==> src/rtl/mux_pkg.sv <==
`default_nettype none
// ============================================================================
//  Module      : mux_pkg
//  Description : Shared types and default sizing for the mux scan controller
//                and the downstream N:1 mux it drives.
//  Revision    : 1.0 - initial release
// ============================================================================
package mux_pkg;

    // Default channel count of the scanned mux and its select width
    localparam int MUX_N     = 16;
    localparam int MUX_SEL_W = $clog2(MUX_N);

    // Scan controller states; IDLE is the reset state
    typedef enum logic [1:0] {
        IDLE   = 2'd0,
        SCAN   = 2'd1,
        FINISH = 2'd2
    } scan_state_e;

endpackage : mux_pkg
`default_nettype wire

==> src/rtl/mux_next_channel.sv <==
`default_nettype none
// ============================================================================
//  Module      : mux_next_channel
//  Description : Combinational search for the lowest set mask bit at or above
//                a start index. Used for both the first-channel and the
//                next-channel lookups of the scan controller.
//  Revision    : 1.0 - initial release
// ============================================================================
module mux_next_channel
    import mux_pkg::*;
#(
    parameter int N     = MUX_N,
    parameter int IDX_W = MUX_SEL_W
) (
    input  logic [N-1:0]     mask,
    input  logic [IDX_W:0]   start_idx,   // one extra bit so "past the last channel" is representable
    output logic [IDX_W-1:0] idx,
    output logic             found
);

    // Scan downward so the last hit written is the lowest qualifying index
    always_comb begin
        idx   = '0;
        found = 1'b0;
        for (int i = N - 1; i >= 0; i--) begin
            if (mask[i] && (i >= int'(start_idx))) begin
                idx   = IDX_W'(i);
                found = 1'b1;
            end
        end
    end

endmodule : mux_next_channel
`default_nettype wire

==> src/rtl/mux_scan_ctrl.sv <==
`default_nettype none
// ============================================================================
//  Module      : mux_scan_ctrl
//  Description : Steps the select of an external N:1 mux through every
//                enabled channel, one per cycle, capturing the mux output
//                into a result vector. Supports abort and empty masks.
//  Revision    : 1.0 - initial release
// ============================================================================
module mux_scan_ctrl
    import mux_pkg::*;
#(
    parameter int N = MUX_N,
    parameter int m = $clog2(N)
) (
    input  logic         clk,
    input  logic         rst_n,
    input  logic         start,
    input  logic         abort,
    input  logic [N-1:0] mask,
    input  logic         mux_bit,
    output logic [m-1:0] select,
    output logic         busy,
    output logic         done,
    output logic [N-1:0] result,
    output logic         result_valid
);

    scan_state_e  state_q, state_d;
    logic [m-1:0] select_q, select_d;
    logic [N-1:0] mask_q, mask_d;
    logic [N-1:0] result_q, result_d;
    logic         result_valid_q, result_valid_d;

    logic [N-1:0] lookup_mask;
    logic [m:0]   lookup_start;
    logic [m-1:0] lookup_idx;
    logic         lookup_found;

    // Shared lookup: in IDLE find the first channel of the incoming mask,
    // otherwise find the channel after the one currently selected
    always_comb begin
        if (state_q == IDLE) begin
            lookup_mask  = mask;
            lookup_start = '0;
        end else begin
            lookup_mask  = mask_q;
            lookup_start = {1'b0, select_q} + (m+1)'(1);
        end
    end

    mux_next_channel #(
        .N     (N),
        .IDX_W (m)
    ) u_next_channel (
        .mask      (lookup_mask),
        .start_idx (lookup_start),
        .idx       (lookup_idx),
        .found     (lookup_found)
    );

    // State register: all scan state, cleared asynchronously by reset
    always_ff @(posedge clk or negedge rst_n) begin
        if (!rst_n) begin
            state_q        <= IDLE;
            select_q       <= '0;
            mask_q         <= '0;
            result_q       <= '0;
            result_valid_q <= 1'b0;
        end else begin
            state_q        <= state_d;
            select_q       <= select_d;
            mask_q         <= mask_d;
            result_q       <= result_d;
            result_valid_q <= result_valid_d;
        end
    end

    // Next-state logic; abort outranks both start and scan progress
    always_comb begin
        state_d        = state_q;
        select_d       = select_q;
        mask_d         = mask_q;
        result_d       = result_q;
        result_valid_d = result_valid_q;
        unique case (state_q)
            IDLE: begin
                if (start && !abort) begin
                    mask_d   = mask;
                    result_d = '0;
                    if (|mask) begin
                        select_d       = lookup_idx;
                        result_valid_d = 1'b0;
                        state_d        = SCAN;
                    end else begin
                        // Empty mask: nothing to sample, finish with select untouched
                        result_valid_d = 1'b1;
                        state_d        = FINISH;
                    end
                end
            end
            SCAN: begin
                if (abort) begin
                    result_valid_d = 1'b0;
                    state_d        = IDLE;
                end else begin
                    result_d[select_q] = mux_bit;
                    if (lookup_found) begin
                        select_d = lookup_idx;
                    end else begin
                        // Highest enabled channel just sampled; no wrap-around
                        result_valid_d = 1'b1;
                        state_d        = FINISH;
                    end
                end
            end
            FINISH: begin
                if (abort) begin
                    result_valid_d = 1'b0;
                end
                state_d = IDLE;
            end
            default: begin
                state_d = IDLE;
            end
        endcase
    end

    // Output decode
    always_comb begin
        busy         = (state_q == SCAN) || (state_q == FINISH);
        done         = (state_q == FINISH);
        select       = select_q;
        result       = result_q;
        result_valid = result_valid_q;
    end

endmodule : mux_scan_ctrl
`default_nettype wire
==> config.mk <==
export PLATFORM = ihp-sg13g2
export DESIGN_NAME = mux_scan_ctrl
export DESIGN_NICKNAME = d
export VERILOG_FILES = /design/src/rtl/mux_pkg.sv /design/src/rtl/mux_next_channel.sv /design/src/rtl/mux_scan_ctrl.sv
export SDC_FILE = /design/constraint.sdc
export NUM_CORES = 1
export LEC_CHECK = 0
export BUFFER_PORTS_ARGS = -buffer_cell sg13g2_buf_2
export CAP_MARGIN = 30
export CORE_UTILIZATION = 61
export CTS_CLUSTER_DIAMETER = 80
export DETAILED_ROUTE_END_ITERATION = 10
export GPL_ROUTABILITY_DRIVEN = 1
export HOLD_SLACK_MARGIN = 0.08
export PLACE_DENSITY_LB_ADDON = 0.12
export SETUP_SLACK_MARGIN = 0.5
export SYNTH_ARGS = -nofsm -noshare
export SYNTH_HDL_FRONTEND = slang
export SYNTH_SLANG_ARGS = --single-unit
==> constraint.sdc <==
create_clock -name clk -period 2.4 [get_ports clk]
set_input_delay 0.24 -clock clk [delete_from_list [all_inputs] [get_ports clk]]
set_output_delay 0.24 -clock clk [all_outputs]
set_load 0.02 [all_outputs]
After elaboration in Yosys (flattened, before gate mapping). Index checks and enable logic that the tools add are counted. Widths: inputs -> output; s select.

Register bits after elaboration: 39. Output and inout port bits: 23.

Add/subtract/negate cells: 1. $lt $le $gt $ge: 18. Equal/unequal tests: 8. Multiplexer cells: 56. Reductions and logical operators: 29.

Operator list (number): $mux 4 (20); $mux 16 (3); $ge 4x5->1 const A (8); $pmux 16 s2 (1); $mux 1 (22); $ge 3x5->1 const A (4); $logic_and 1x1->1 (18); $bwmux 16 (1); $reduce_or 16->1 (1); $ge 1x5->1 const A (2); $ge 2x5->1 const A (2); $mux 2 (4); $pmux 4 s2 (1); $ne 2x2->1 const B (3); $add 4x1->5 const B (1); $lt 4x5->1 const B (1); $mux 5 (1); $reduce_and 5->1 (1); $demux 1 s4 (1); $ge 4x1->1 const B (1); $ne 2x1->1 const B (2); $pmux 2 s2 (1); $reduce_and 2->1 (2); $reduce_and 4->1 (1); other kinds (10) (10).

Longest topological paths before layout. Gate-level depths: netlist of run 1.

Depth in word-level cells: 23. Mapped depth: 10. Gate-level depth less buffers: 7.

Hierarchy. Synthesis of run 1 repeated with hierarchy kept, for this count alone.

Cell total of the unflattened synthesis: 281. Area total of the unflattened synthesis: 4548.5 µm².

Modules (own cells, without submodules): mux_scan_ctrl (instances 1, cells each 192, area each 3685.0 µm²); mux_next_channel (instances 1, cells each 89, area each 863.5 µm²).

Worst setup path after synthesis of run 1. OpenSTA, ideal clock, no wires.

Path kind: reg-to-reg. From: register select_q[3], in the netlist select[3]. To: register select_q[2], in the netlist select[2]. Arrival: 1340 ps. Data required time: 2278 ps. Path slack: 938 ps. Cell stages (with the launch flop): 9. Period minus slack after synthesis: 1462 ps. Cell sequence: dfrbpq_1 -> buf_4 -> nand2_1 -> nand3_1 -> nand4_1 -> nor4_2 -> nand4_1 -> nand2_2 -> mux2_1.

Longest elaborated chain between the ends: 23. Elaborated cells between the ends (all ways): 73. Classes of those cells: add/sub (1); order compare (16); eq/ne (1); mux (38); reduce/logical (17).

RTL lines: start: declaration (RTL line mux_scan_ctrl.sv:29) `logic [m-1:0] select_q, select_d;`; start signal: assignment (RTL line mux_scan_ctrl.sv:71) `select_q <= select_d;`; $add 4x1->5 (*) (RTL line mux_scan_ctrl.sv:47) `lookup_start = {1'b0, select_q} + (m+1)'(1);`; $mux 5 (*) (RTL line mux_scan_ctrl.sv:42) `if (state_q == IDLE) begin`; $ge 4x5->1 (RTL line mux_next_channel.sv:26) `if (mask[i] && (i >= int'(start_idx))) begin`; $logic_and 1x1->1 (RTL line mux_next_channel.sv:26); $mux 4 (16 in a row) (RTL line mux_next_channel.sv:26); $mux 4 (on tied branches) (RTL line mux_scan_ctrl.sv:107, mux_scan_ctrl.sv:90); $mux 4 (on tied branches) (RTL line mux_scan_ctrl.sv:102, mux_scan_ctrl.sv:87); $pmux 4 s2 (RTL line mux_scan_ctrl.sv:85) `unique case (state_q)`.

Mark *: on every way between the ends. The rest lies on a longest branch, timed or not. The select of a mux whose other input is x is not followed. A chain may end at the register's enable or synchronous reset.

Worst setup path in the final report of run 1.
From: register state_q[0]. To: register select_q[2], in the netlist select[2].

Longest elaborated chain between the ends: 23. Elaborated cells between the ends (all ways): 79. Classes of those cells: order compare (16); eq/ne (5); mux (39); reduce/logical (19).

RTL lines: start: declaration (RTL line mux_scan_ctrl.sv:28) `scan_state_e state_q, state_d;`; start signal: assignment (RTL line mux_scan_ctrl.sv:70) `state_q <= state_d;`; $logic_not 2->1 (RTL line mux_scan_ctrl.sv:42, mux_scan_ctrl.sv:85); $mux 5 (RTL line mux_scan_ctrl.sv:42); $ge 4x5->1 (RTL line mux_next_channel.sv:26); $logic_and 1x1->1 (RTL line mux_next_channel.sv:26); $mux 4 (16 in a row) (RTL line mux_next_channel.sv:26); $mux 4 (on tied branches) (RTL line mux_scan_ctrl.sv:107, mux_scan_ctrl.sv:90); $mux 4 (on tied branches) (RTL line mux_scan_ctrl.sv:102, mux_scan_ctrl.sv:87); $pmux 4 s2 (RTL line mux_scan_ctrl.sv:85).

Several ways; a longest one is shown, not always the timed one. The select of a mux whose other input is x is not followed.

==> results of run 1 <==
-- sequential cells by signal, indices dropped and copies added (netlist names) --
name          count
result           16
mask_q           15
select            4
state_q           2
result_valid      1
-- final cells by class --
| cell class | count | area [µm²] | share of cell area |
|---|---|---|---|
| clock buffer | 9 | 131 | 0.0268 |
| multi-input combinational | 218 | 2210 | 0.454 |
| inverter | 14 | 76.2 | 0.0156 |
| timing repair buffer | 69 | 581 | 0.119 |
| clock inverter | 2 | 10.9 | 0.00224 |
| sequential | 38 | 1860 | 0.382 |
-- per-stage QoR --
step	cells	setup slack, ns	cell area (µm²)	power (µW)
6_report	350	0.601	4870	1770
5_1_grt	350	0.503	4870	1860
4_1_cts	347	0.598	4850	1770
3_5_place_dp	336	0.607	4700	1490
3_3_place_gp	336	0.703	4700	1480
2_1_floorplan	286	0.938	4310	1350
-- cell usage after synthesis --
master / n / area [µm²]
and3_1: 3 / 38.1
nand2_1: 24 / 174
nor3_1: 3 / 27.2
dfrbpq_1: 38 / 1860
or2_1: 10 / 90.7
nor2_1: 16 / 116
mux2_1: 17 / 308
nor3_2: 1 / 16.3
buf_2: 4 / 36.3
buf_8: 1 / 23.6
a221oi_1: 5 / 72.6
nand3_1: 11 / 99.8
nand4_1: 8 / 87.1
nor2b_1: 7 / 63.5
nor4_2: 1 / 21.8
inv_1: 14 / 76.2
a21o_1: 4 / 50.8
nor4_1: 3 / 32.7
o21ai_1: 47 / 426
a21oi_1: 26 / 236
nand3b_1: 1 / 12.7
and4_1: 5 / 72.6
nand2b_1: 8 / 72.6
nor2b_2: 1 / 12.7
or3_1: 2 / 25.4
buf_4: 3 / 43.5
buf_1: 8 / 58.1
nand2_2: 1 / 10.9
nor2_2: 2 / 21.8
and2_1: 6 / 54.4
a22oi_1: 6 / 65.1
-- critical path: stages (launching register included) --
cell      delay (ns)
dfrbpq_1        0.25
or2_1           0.20
buf_1           0.15
buf_2           0.14
nand4_1         0.08
and3_1          0.15
and4_1          0.21
nand4_1         0.20
nand2_2         0.12
mux2_1          0.18
-- timing repair --
item	4_1_cts	5_1_grt
setup buffers	0	3
gates resized for setup	0	1
setup endpoints to repair	0	4
hold endpoints to repair	0	0
-- worst max-delay path by stage --
stage	from	to	slack [ns]	cells after the start
6_report	state_q[0]$_DFFE_PN0P_	select[2]$_DFFE_PN0P_	0.60	9
5_1_grt	select[1]$_DFFE_PN0P_	select[2]$_DFFE_PN0P_	0.50	8
4_1_cts	state_q[0]$_DFFE_PN0P_	select[2]$_DFFE_PN0P_	0.60	9
3_5_place_dp	state_q[0]$_DFFE_PN0P_	select[2]$_DFFE_PN0P_	0.61	9
3_3_place_gp	state_q[0]$_DFFE_PN0P_	select[2]$_DFFE_PN0P_	0.70	9
2_1_floorplan	select[3]$_DFFE_PN0P_	select[2]$_DFFE_PN0P_	0.94	8
-- per-layer routing --
layer | routed length [µm] | track usage | vias to the layer above
Metal1 | - | - | 1182
Metal2 | 4440 | 0.227 | 1018
Metal3 | 3820 | 0.136 | 97
Metal4 | 423 | 0.00134 | 0
Metal5 | 0 | 0 | -
-- power breakdown --
group | internal (µW) | switching (µW)
Combinational | 181 | 283
Sequential | 977 | 49.8
Clock | 140 | 135
-- logic make-up after synthesis --
kind of cell | after synthesis | share of synthesized area
buf+inv | 30 | 0.0552
compound gates | 88 | 0.197
simple gates | 113 | 0.244
mux | 17 | 0.0716
flops | 38 | 0.432
==> summary.md, run 1 <==
| Metric | Value |
|---|---|
| Max-cap violations | `0` |
| Worst r2r dst | `select[2]$_DFFE_PN0P_` |
| Power Dens Cells | `363 nW/µm²` |
| Largest net degree at the start of global routing | `9` |
| H-tree depth | `3` |
| RSZ-0062 raised after global routing | `no` |
| Clk Latency, worst-skew pair | `0.22 ns` |
| Req. time, crit path | `2.51 ns` |
| Layout Area Growth over Synthesis | `13.0%` |
| Commonest non-fill, non-tap cell in the layout | `o21ai_1` |
| Final setup viols | `0` |
| Number of stages on the worst hold path | `2` |
| 1st-pass router iterations | `4` |
| FF+latch count, synth | `38` |
| Vert. Die Dim | `119 µm` |
| WHS | `0.170 ns` |
| Root Buffer | `buf_4` |
| Critical Path AT | `1.91 ns` |
| Layout Nets | `371` |
| Global-route wire length before repair | `14.0 mm` |
| Total die area | `14,200 µm²` |
| Avg WL per Cell | `24.8 µm` |
| TNS Setup | `0 ns` |
| Hold-critical path endpoint | `state_q[1]$_DFFE_PN0P_` |
| Vias per cell | `roughly 6.6` |
| Initial antenna violation count | `0` |
| Most frequent cells in the layout | `o21ai_1, buf_2, dfrbpq_1, a21oi_1, buf_1` |
| Reg2reg setup slack | `0.60 ns` |
| Hold Violations, Final | `0` |
| Share of layout cells above drive strength 1 | `0.169` |
| Status | `completed` |
| Buffer levels on the longest clock path | `2` |
| Part of the Yosys area used for sequential elements | `0.432` |
| Slew headroom | `0.873` |
| Worst setup SP type | `flop` |
| Final ANT Viol Nets | `0` |
| F_max | `556 MHz` |
| Worst vdd ir | `3.35 mV` |
| Syn_area_per_cell | `~15 µm²` |
| P_leak | `0.136 µW` |
| Mapped Cells | `286` |
| Clock transition at path regs | `0.04 ns` |
| Drt total wl | `8.68 mm` |
| I/O pin total | `44` |
| GRT Util Overall | `0.0884` |
| Final slew viol count | `0` |
| Fin Clk Skew | `approximately 0.0041 ns` |
| Post-Syn Nets | `307` |
| # rows | `21` |
| IO buf count | `43` |
| Worst-margin pin slew | `about 0.32 ns` |
| Synth Warn # | `1` |
| Inserted Diodes | `0` |
| Reg-to-reg startpoint | `state_q[0]$_DFFE_PN0P_` |
| Post-layout util | `0.735` |
| Synth unique cells | `31` |
| Die width | `119 µm` |
| Cell Area, Synth | `between 4000 and 5000 µm²` |
| CP endpoint kind | `flop` |
| # hold bufs at CTS | `0` |
| HP Class | `input port to flop` |
| Worst-path maximum fanout | `8` |
| Hold path startpoint | `abort` |
| Crit Path Class | `flop to flop` |
| Final Wtd Congestion | `between 0.5 and 0.6` |
| Taps Inserted | `0` |
| DR vias | `between 2,000 and 2,500` |
| GRT overflow | `0` |
| DRT iter0 DRCs | `186` |
| Period Utilization, post-route | `0.749` |
| Max-fanout violation count | `0` |
| TritonCTS clock tree | `built` |
| Clock sink count | `38` |
| Drt drc | `0` |
| Worst R2R Path Depth | `9` |
| CTS buffer count | `9` |
| Core area | `around 6600 µm²` |
| HPWL after DPL | `7.03 mm` |
| Fillers | `323` |
| Vias in the first global route | `2,267` |
| Min Clock Period, post-route | `1.80 ns` |
| Initial Utilization | `0.650` |
Power figures use the tool's default switching activity.
==> run 2, diff against run 1 <==
--- a/config.mk
+++ b/config.mk
@@ -5,9 +5,10 @@
 export SDC_FILE = /design/constraint.sdc
 export NUM_CORES = 1
 export LEC_CHECK = 0
+export ABC_AREA = 1
 export BUFFER_PORTS_ARGS = -buffer_cell sg13g2_buf_2
 export CAP_MARGIN = 30
-export CORE_UTILIZATION = 61
+export CORE_UTILIZATION = 57
 export CTS_CLUSTER_DIAMETER = 80
 export DETAILED_ROUTE_END_ITERATION = 10
 export GPL_ROUTABILITY_DRIVEN = 1
==> constraint.sdc (replaced) <==
create_clock -name clk -period 1.8 [get_ports clk]
set_input_delay 0.18 -clock clk [delete_from_list [all_inputs] [get_ports clk]]
set_output_delay 0.18 -clock clk [all_outputs]
set_load 0.02 [all_outputs]
==> summary.md, run 2 <==
| Metric | Value |
|---|---|
| Mapped Cells | `330` |
| Worst setup path startpoint | `select[1]$_DFFE_PN0P_` |
| DRT iter0 DRCs | `192` |
| Max-fanout violation count | `0` |
| Most frequent cells after synthesis | `nand2_1, o21ai_1, inv_1` |
| Complex-gate fraction of the synthesized area | `0.166` |
| Buffer levels on the longest clock path | `2` |
| Syn_area_per_cell | `12.8 µm²` |
| Layout Nets | `450` |
| Slew headroom | `0.906` |
| DP Worst Slack | `0.128 ns` |
| Die width | `121 µm` |
| Largest register FFs | `16` |
| Clock sink count | `38` |
| Global-route wire length before repair | `13.3 mm` |
| Worst-path maximum fanout | `5` |
| Commonest non-fill, non-tap cell in the layout | `nand2_1` |
| RSZ-0062 raised after global routing | `yes` |
| Power Dens Cells | `479 nW/µm²` |
| Most frequent cells in the layout | `nand2_1, o21ai_1, inv_1, buf_1, buf_2` |
| DR vias | `around 2,400` |
| 1st-pass router iterations | `4` |
| CP endpoint kind | `flop` |
| Initial antenna violation count | `0` |
| Worst r2r dst | `result_valid$_DFFE_PN0P_` |
| F_max | `approximately 630 MHz` |
| # rows | `22` |
| Clock transition at path regs | `0.04 ns` |
| Top_reg_cell synth | `dfrbpq_1` |
| HP Class | `input port to flop` |
| Min Clock Period, post-route | `~1.6 ns` |
| Most common cell in the netlist | `nand2_1` |
| Mux cell area share after synthesis | `0.0172` |
| Vert. Die Dim | `121 µm` |
| Cell Area, Synth | `between 4000 and 5000 µm²` |
| Worst path slowest cell | `dfrbpq_2` |
| Top-area cell type share of the netlist area | `0.441` |
| Final slew viol count | `0` |
| # hold bufs at CTS | `0` |
| Drt drc | `0` |
| Final ANT Viol Nets | `0` |
| Final Wtd Congestion | `approximately 0.5` |
| Largest cells by area after synthesis | `dfrbpq_1, nand2_1, o21ai_1` |
| Critical Path, Cell by Cell | `nand3_1 -> a21oi_2 -> inv_2 -> nor2_2 -> nand3_1 -> nand3_1 -> o21ai_1 -> o21ai_1 -> nand2_2 -> nor2b_2 -> a21o_2 -> nor2b_2 -> nand2_2 -> nand2_2 -> nand2_1` |
| Worst R2R Path Depth | `15` |
| Worst-margin pin slew | `0.236 ns` |
| P_leak | `around 0.14 µW` |
| Largest family of logic cells by synthesized area | `simple AND/OR/NAND/NOR gates` |
| Part of the Yosys area used for sequential elements | `0.441` |
| HPWL after DPL | `~6.3 mm` |
| Req. time, crit path | `between 1.5 and 2 ns` |
| CP top delay family | `simple AND/OR/NAND/NOR gates` |
| Post-synthesis xor/xnor area fraction | `0` |
| GRT Util Overall | `0.0825` |
| Initial Utilization | `0.594` |
| Final setup margin | `0.200 ns` |
| Vias in the first global route | `2,375` |
| Avg WL per Cell | `19.6 µm` |
| Taps Inserted | `0` |
| Clk Latency, worst-skew pair | `0.23 ns` |
| Max-cap violations | `0` |
| I/O pin total | `44` |
| H-tree depth | `3` |
| Reg2reg setup slack | `0.20 ns` |
| Layout Area Growth over Synthesis | `25.0%` |
| Inserted Diodes | `0` |
| Crit path depth | `15` |
| Fin Clk Skew | `0.00644 ns` |
| Drt total wl | `8.51 mm` |
| Final setup viols | `0` |
| Crit path largest cell delay | `0.21 ns` |
| FF+latch count, synth | `38` |
| Crit Path Class | `flop to flop` |
| Core area | `7110 µm²` |
| CP bufs+invs | `1` |
| Cell taking the most area after synthesis | `dfrbpq_1` |
| Status | `completed` |
| Hold Violations, Final | `0` |
| Critical Path AT | `1.72 ns` |
| Vias per cell | `around 5.5` |
| Worst vdd ir | `between 6 and 7 mV` |
| Worst setup SP type | `flop` |
| TNS Setup | `0 ns` |
| CTS buffer count | `9` |
| Synth Warn # | `1` |
| Reg-to-reg startpoint | `select[1]$_DFFE_PN0P_` |
| Period Utilization, post-route | `0.889` |
| Worst setup path end | `result_valid$_DFFE_PN0P_` |
| Largest net degree at the start of global routing | `9` |
| Root Buffer | `buf_4` |
| Synth unique cells | `26` |
| IO buf count | `43` |
| Post-Syn Nets | `351` |
| Share of layout cells above drive strength 1 | `0.217` |
| GRT overflow | `0` |
| Total die area | `14,600 µm²` |
| Simple-gate area share of the yosys netlist | `0.287` |
| TritonCTS clock tree | `built` |
run 2: per-layer routing:
metal   wire length (µm)  up-vias  part of all wire  track usage
Metal2              4670     1050              0.55        0.214
Metal5                 0        -                 0            0
Metal1                 -     1285                 -            -
Metal4               355        0             0.042     0.000654
Metal3              3490       64              0.41        0.126
run 2: how the worst min path moves through the flow:
stage / to / startpoint / cells after the start / slack, ns
2_1_floorplan: mask_q[6]$_DFFE_PN0P_ / mask_q[6]$_DFFE_PN0P_ / 2 / 0.27
3_3_place_gp: result[4]$_DFFE_PN0P_ / result[4]$_DFFE_PN0P_ / 2 / 0.28
3_5_place_dp: result[11]$_DFFE_PN0P_ / result[11]$_DFFE_PN0P_ / 2 / 0.28
4_1_cts: mask_q[11]$_DFFE_PN0P_ / mask[11] / 3 / 0.14
5_1_grt: mask_q[12]$_DFFE_PN0P_ / mask[12] / 2 / 0.13
6_report: mask_q[11]$_DFFE_PN0P_ / mask[11] / 3 / 0.15
run 2: kinds of logic after synthesis:
kind of cell | Yosys count
buffers and inverters | 61
AND/OR/NAND/NOR | 152
AO/OA/AOI/OAI | 75
flip-flops | 38
multiplexers | 4
run 2: layout make-up:
type                       count  area, µm²
fill                         370       1830
sequential                    38       1870
inverter                      51        290
multi-input combinational    231       2010
clock buffer                  14        167
clock inverter                 2       10.9
timing repair buffer          98        918
run 2: what timing repair did:
item                                    in CTS  in global routing
gates resized for setup                      8                 22
endpoints found under the setup margin       8                 15
pin swaps                                    7                 12
setup buffers                               22                 11
run 2: worst reg2reg max path: stages (launching register included):
cell and delay, ns:
dfrbpq_2 0.21, nand3_1 0.14, a21oi_2 0.12, inv_2 0.05, nor2_2 0.06, nand3_1 0.10, nand3_1 0.06, o21ai_1 0.06
o21ai_1 0.14, nand2_2 0.08, nor2b_2 0.06, a21o_2 0.13, nor2b_2 0.15, nand2_2 0.07, nand2_2 0.03, nand2_1 0.04
run 2: power breakdown:
group          internal [µW]  switching, µW  total (µW)
clock network            218            202         419
registers               1320           59.4        1380
logic                    285            442         727
total                   1820            704        2530
run 2: stage by stage:
step           total power (µW)   util  area [µm²]  hold WS, ns  instances
2_1_floorplan              1830      -        4230        0.268        330
4_1_cts                    2480  0.711        5050        0.142        423
3_5_place_dp               2020  0.660        4690        0.281        385
3_3_place_gp               2000  0.660        4690        0.278        385
5_1_grt                    2670  0.742        5270        0.135        434
6_report                   2530  0.742        5270        0.152        434
==> run 3, diff against run 2 <==
==> constraint.sdc (replaced) <==
create_clock -name clk -period 1.8 [get_ports clk]
set_input_delay 0.36 -clock clk [delete_from_list [all_inputs] [get_ports clk]]
set_output_delay 0.36 -clock clk [all_outputs]
set_load 0.02 [all_outputs]
==> summary.md, run 3 (synthesis gave the netlist of run 2 again) <==
| Metric | Value |
|---|---|
| TritonCTS clock tree | `built` |
| RSZ-0062 raised after global routing | `yes` |
| Slew headroom | `0.894` |
| # hold bufs at CTS | `0` |
| Net Sw Frac | `0.281` |
| Placed Instances | `387` |
| Root Buffer | `buf_4` |
| F_max | `603 MHz` |
| Final ANT Viol Nets | `0` |
| Req. time, crit path | `1.92 ns` |
| 1st-pass router iterations | `4` |
| HPWL after DPL | `6.21 mm` |
| I/O pin total | `44` |
| Min Clock Period, post-route | `between 1.5 and 2 ns` |
| # rows | `22` |
| CP endpoint kind | `flop` |
| Fillers | `362` |
| Max-fanout violation count | `0` |
| Crit Path Class | `flop to flop` |
| Vert. Die Dim | `121 µm` |
| Share of layout cells above drive strength 1 | `0.210` |
| Layout Nets | `between 400 and 500` |
| Drt drc | `0` |
| Worst vdd ir | `5.00 mV` |
| Post-layout util | `0.728` |
| DRT iter0 DRCs | `173` |
| Period Utilization, post-route | `0.922` |
| Hold Violations, Final | `0` |
| Critical Path, Cell by Cell | `nand3_1 -> a21oi_2 -> buf_2 -> buf_1 -> nand2_1 -> nand2_1 -> and2_1 -> nor2b_2 -> nor2b_2 -> a21o_2 -> nor2b_2 -> nand2_2 -> nand2_2 -> nand2_1` |
| CTS buffer count | `9` |
| Total die area | `14,600 µm²` |
| Final slew viol count | `0` |
| H-tree depth | `3` |
| Dpl cell area | `~4700 µm²` |
| Combinational share of power | `0.290` |
| CP bufs+invs | `2` |
| HP Class | `flop to flop` |
| Final Wtd Congestion | `around 0.50` |
| Worst-path maximum fanout | `6` |
| Buffer levels on the longest clock path | `2` |
| Crit path largest cell delay | `0.22 ns` |
| WHS | `0.286 ns` |
| Core area | `7110 µm²` |
| Worst-margin pin slew | `0.266 ns` |
| Vias in the first global route | `approximately 2,300` |
| Worst path slowest cell | `dfrbpq_2` |
| Clock sink count | `38` |
| GRT overflow | `0` |
| Non-filler cells, final | `434` |
| Clk pwr share | `0.164` |
| Initial Utilization | `0.594` |
| Initial antenna violation count | `0` |
| Vias per cell | `about 5.4` |
| DR vias | `approximately 2,300` |
| Status | `completed` |
| Global-route wire length before repair | `between 10 and 15 mm` |
| Final setup viols | `0` |
| Taps Inserted | `0` |
| Largest register FFs | `16` |
| Internal | `1820 µW` |
| Switching pwr | `713 µW` |
| Clk Latency, worst-skew pair | `0.23 ns` |
| Max-cap violations | `0` |
| Design area | `5170 µm²` |
| P_leak | `0.145 µW` |
| Commonest non-fill, non-tap cell in the layout | `nand2_1` |
| Critical Path AT | `1.77 ns` |
| Largest net degree at the start of global routing | `9` |
| CP top delay family | `simple AND/OR/NAND/NOR gates` |
| IO buf count | `43` |
| Avg WL per Cell | `19.1 µm` |
| GRT Util Overall | `0.0811` |
| Layout Area Growth over Synthesis | `22.6%` |
| Drt total wl | `~8.3 mm` |
| Power Dens Cells | `between 400 and 500 nW/µm²` |
| Sequential power share | `0.546` |
| Worst setup SP type | `flop` |
| Clock transition at path regs | `0.05 ns` |
| Fin Clk Skew | `0.0101 ns` |
| Most frequent cells in the layout | `nand2_1, o21ai_1, buf_1, inv_1, buf_2` |
| Die width | `121 µm` |
| Inserted Diodes | `0` |
## run 3: cell types whose count changed in the layout (fill, tap and decap cells not counted)
cell	change
nor2_1	+1
inv_1	+1
nand2_2	+5
nand2_1	-5
buf_8	-7
nor2_2	-1
buf_1	+7
nor2b_1	-1
inv_4	-1
nor2b_2	+1
## run 3: worst paths after layout
kind	from	endpoint	slack, ns	cells past startpoint
setup / recovery	select[2]$_DFFE_PN0P_	result_valid$_DFFE_PN0P_	0.14	14
hold / removal	result[2]$_DFFE_PN0P_	result[2]$_DFFE_PN0P_	0.29	2
setup reg to reg	select[2]$_DFFE_PN0P_	result_valid$_DFFE_PN0P_	0.14	14
hold reg to reg	result[2]$_DFFE_PN0P_	result[2]$_DFFE_PN0P_	0.29	2
max in group asynchronous	rst_n	result[13]$_DFFE_PN0P_	0.97	3
min in group asynchronous	rst_n	mask_q[1]$_DFFE_PN0P_	0.34	1
## run 3: what timing repair did
item,4_1_cts,5_1_grt
setup buffers,19,12
gates resized for setup,10,9
setup endpoints to repair,7,15
pin swaps,9,9
## run 3: worst register-to-register path: stages, from the launching register on
cell and delay [ns]:
dfrbpq_2 0.22, nand3_1 0.13, a21oi_2 0.13, buf_2 0.11, buf_1 0.08, nand2_1 0.06
nand2_1 0.06, and2_1 0.11, nor2b_2 0.12, nor2b_2 0.13, a21o_2 0.14, nor2b_2 0.13
nand2_2 0.06, nand2_2 0.03, nand2_1 0.04
## run 3: power groups by stage
stage	sequential (µW)	combinational [µW]	clock, µW
detailed placement	1400	622	0
CTS	1380	677	434
global route	1390	823	472
global placement	1390	612	0
finish	1380	734	416
floorplan	1410	421	0
## run 3: per-stage QoR
step	total power (µW)	TNS, ns	worst slack, ns
2_1_floorplan	1830	0	0.298
3_3_place_gp	2010	0	0.210
3_5_place_dp	2020	0	0.146
4_1_cts	2490	0	0.239
5_1_grt	2690	-0.0155	-0.0142
6_report	2530	0	0.141
## run 3: area by class of cell
type / count / area (µm²) / area share
repair buffers: 98 / 804 / 0.155
clock inverters: 2 / 10.9 / 0.00211
multi-input cells: 231 / 2030 / 0.393
flip-flops and latches: 38 / 1870 / 0.362
inverters: 51 / 285 / 0.0551
clock buffers: 14 / 167 / 0.0323
## run 3: layer usage
metal   up-vias  GRT usage  wire length [µm]
Metal1     1283          -                 -
Metal2     1008      0.212              4530
Metal3       52      0.123              3470
Metal4        0          0               272
Metal5        -          0                 0
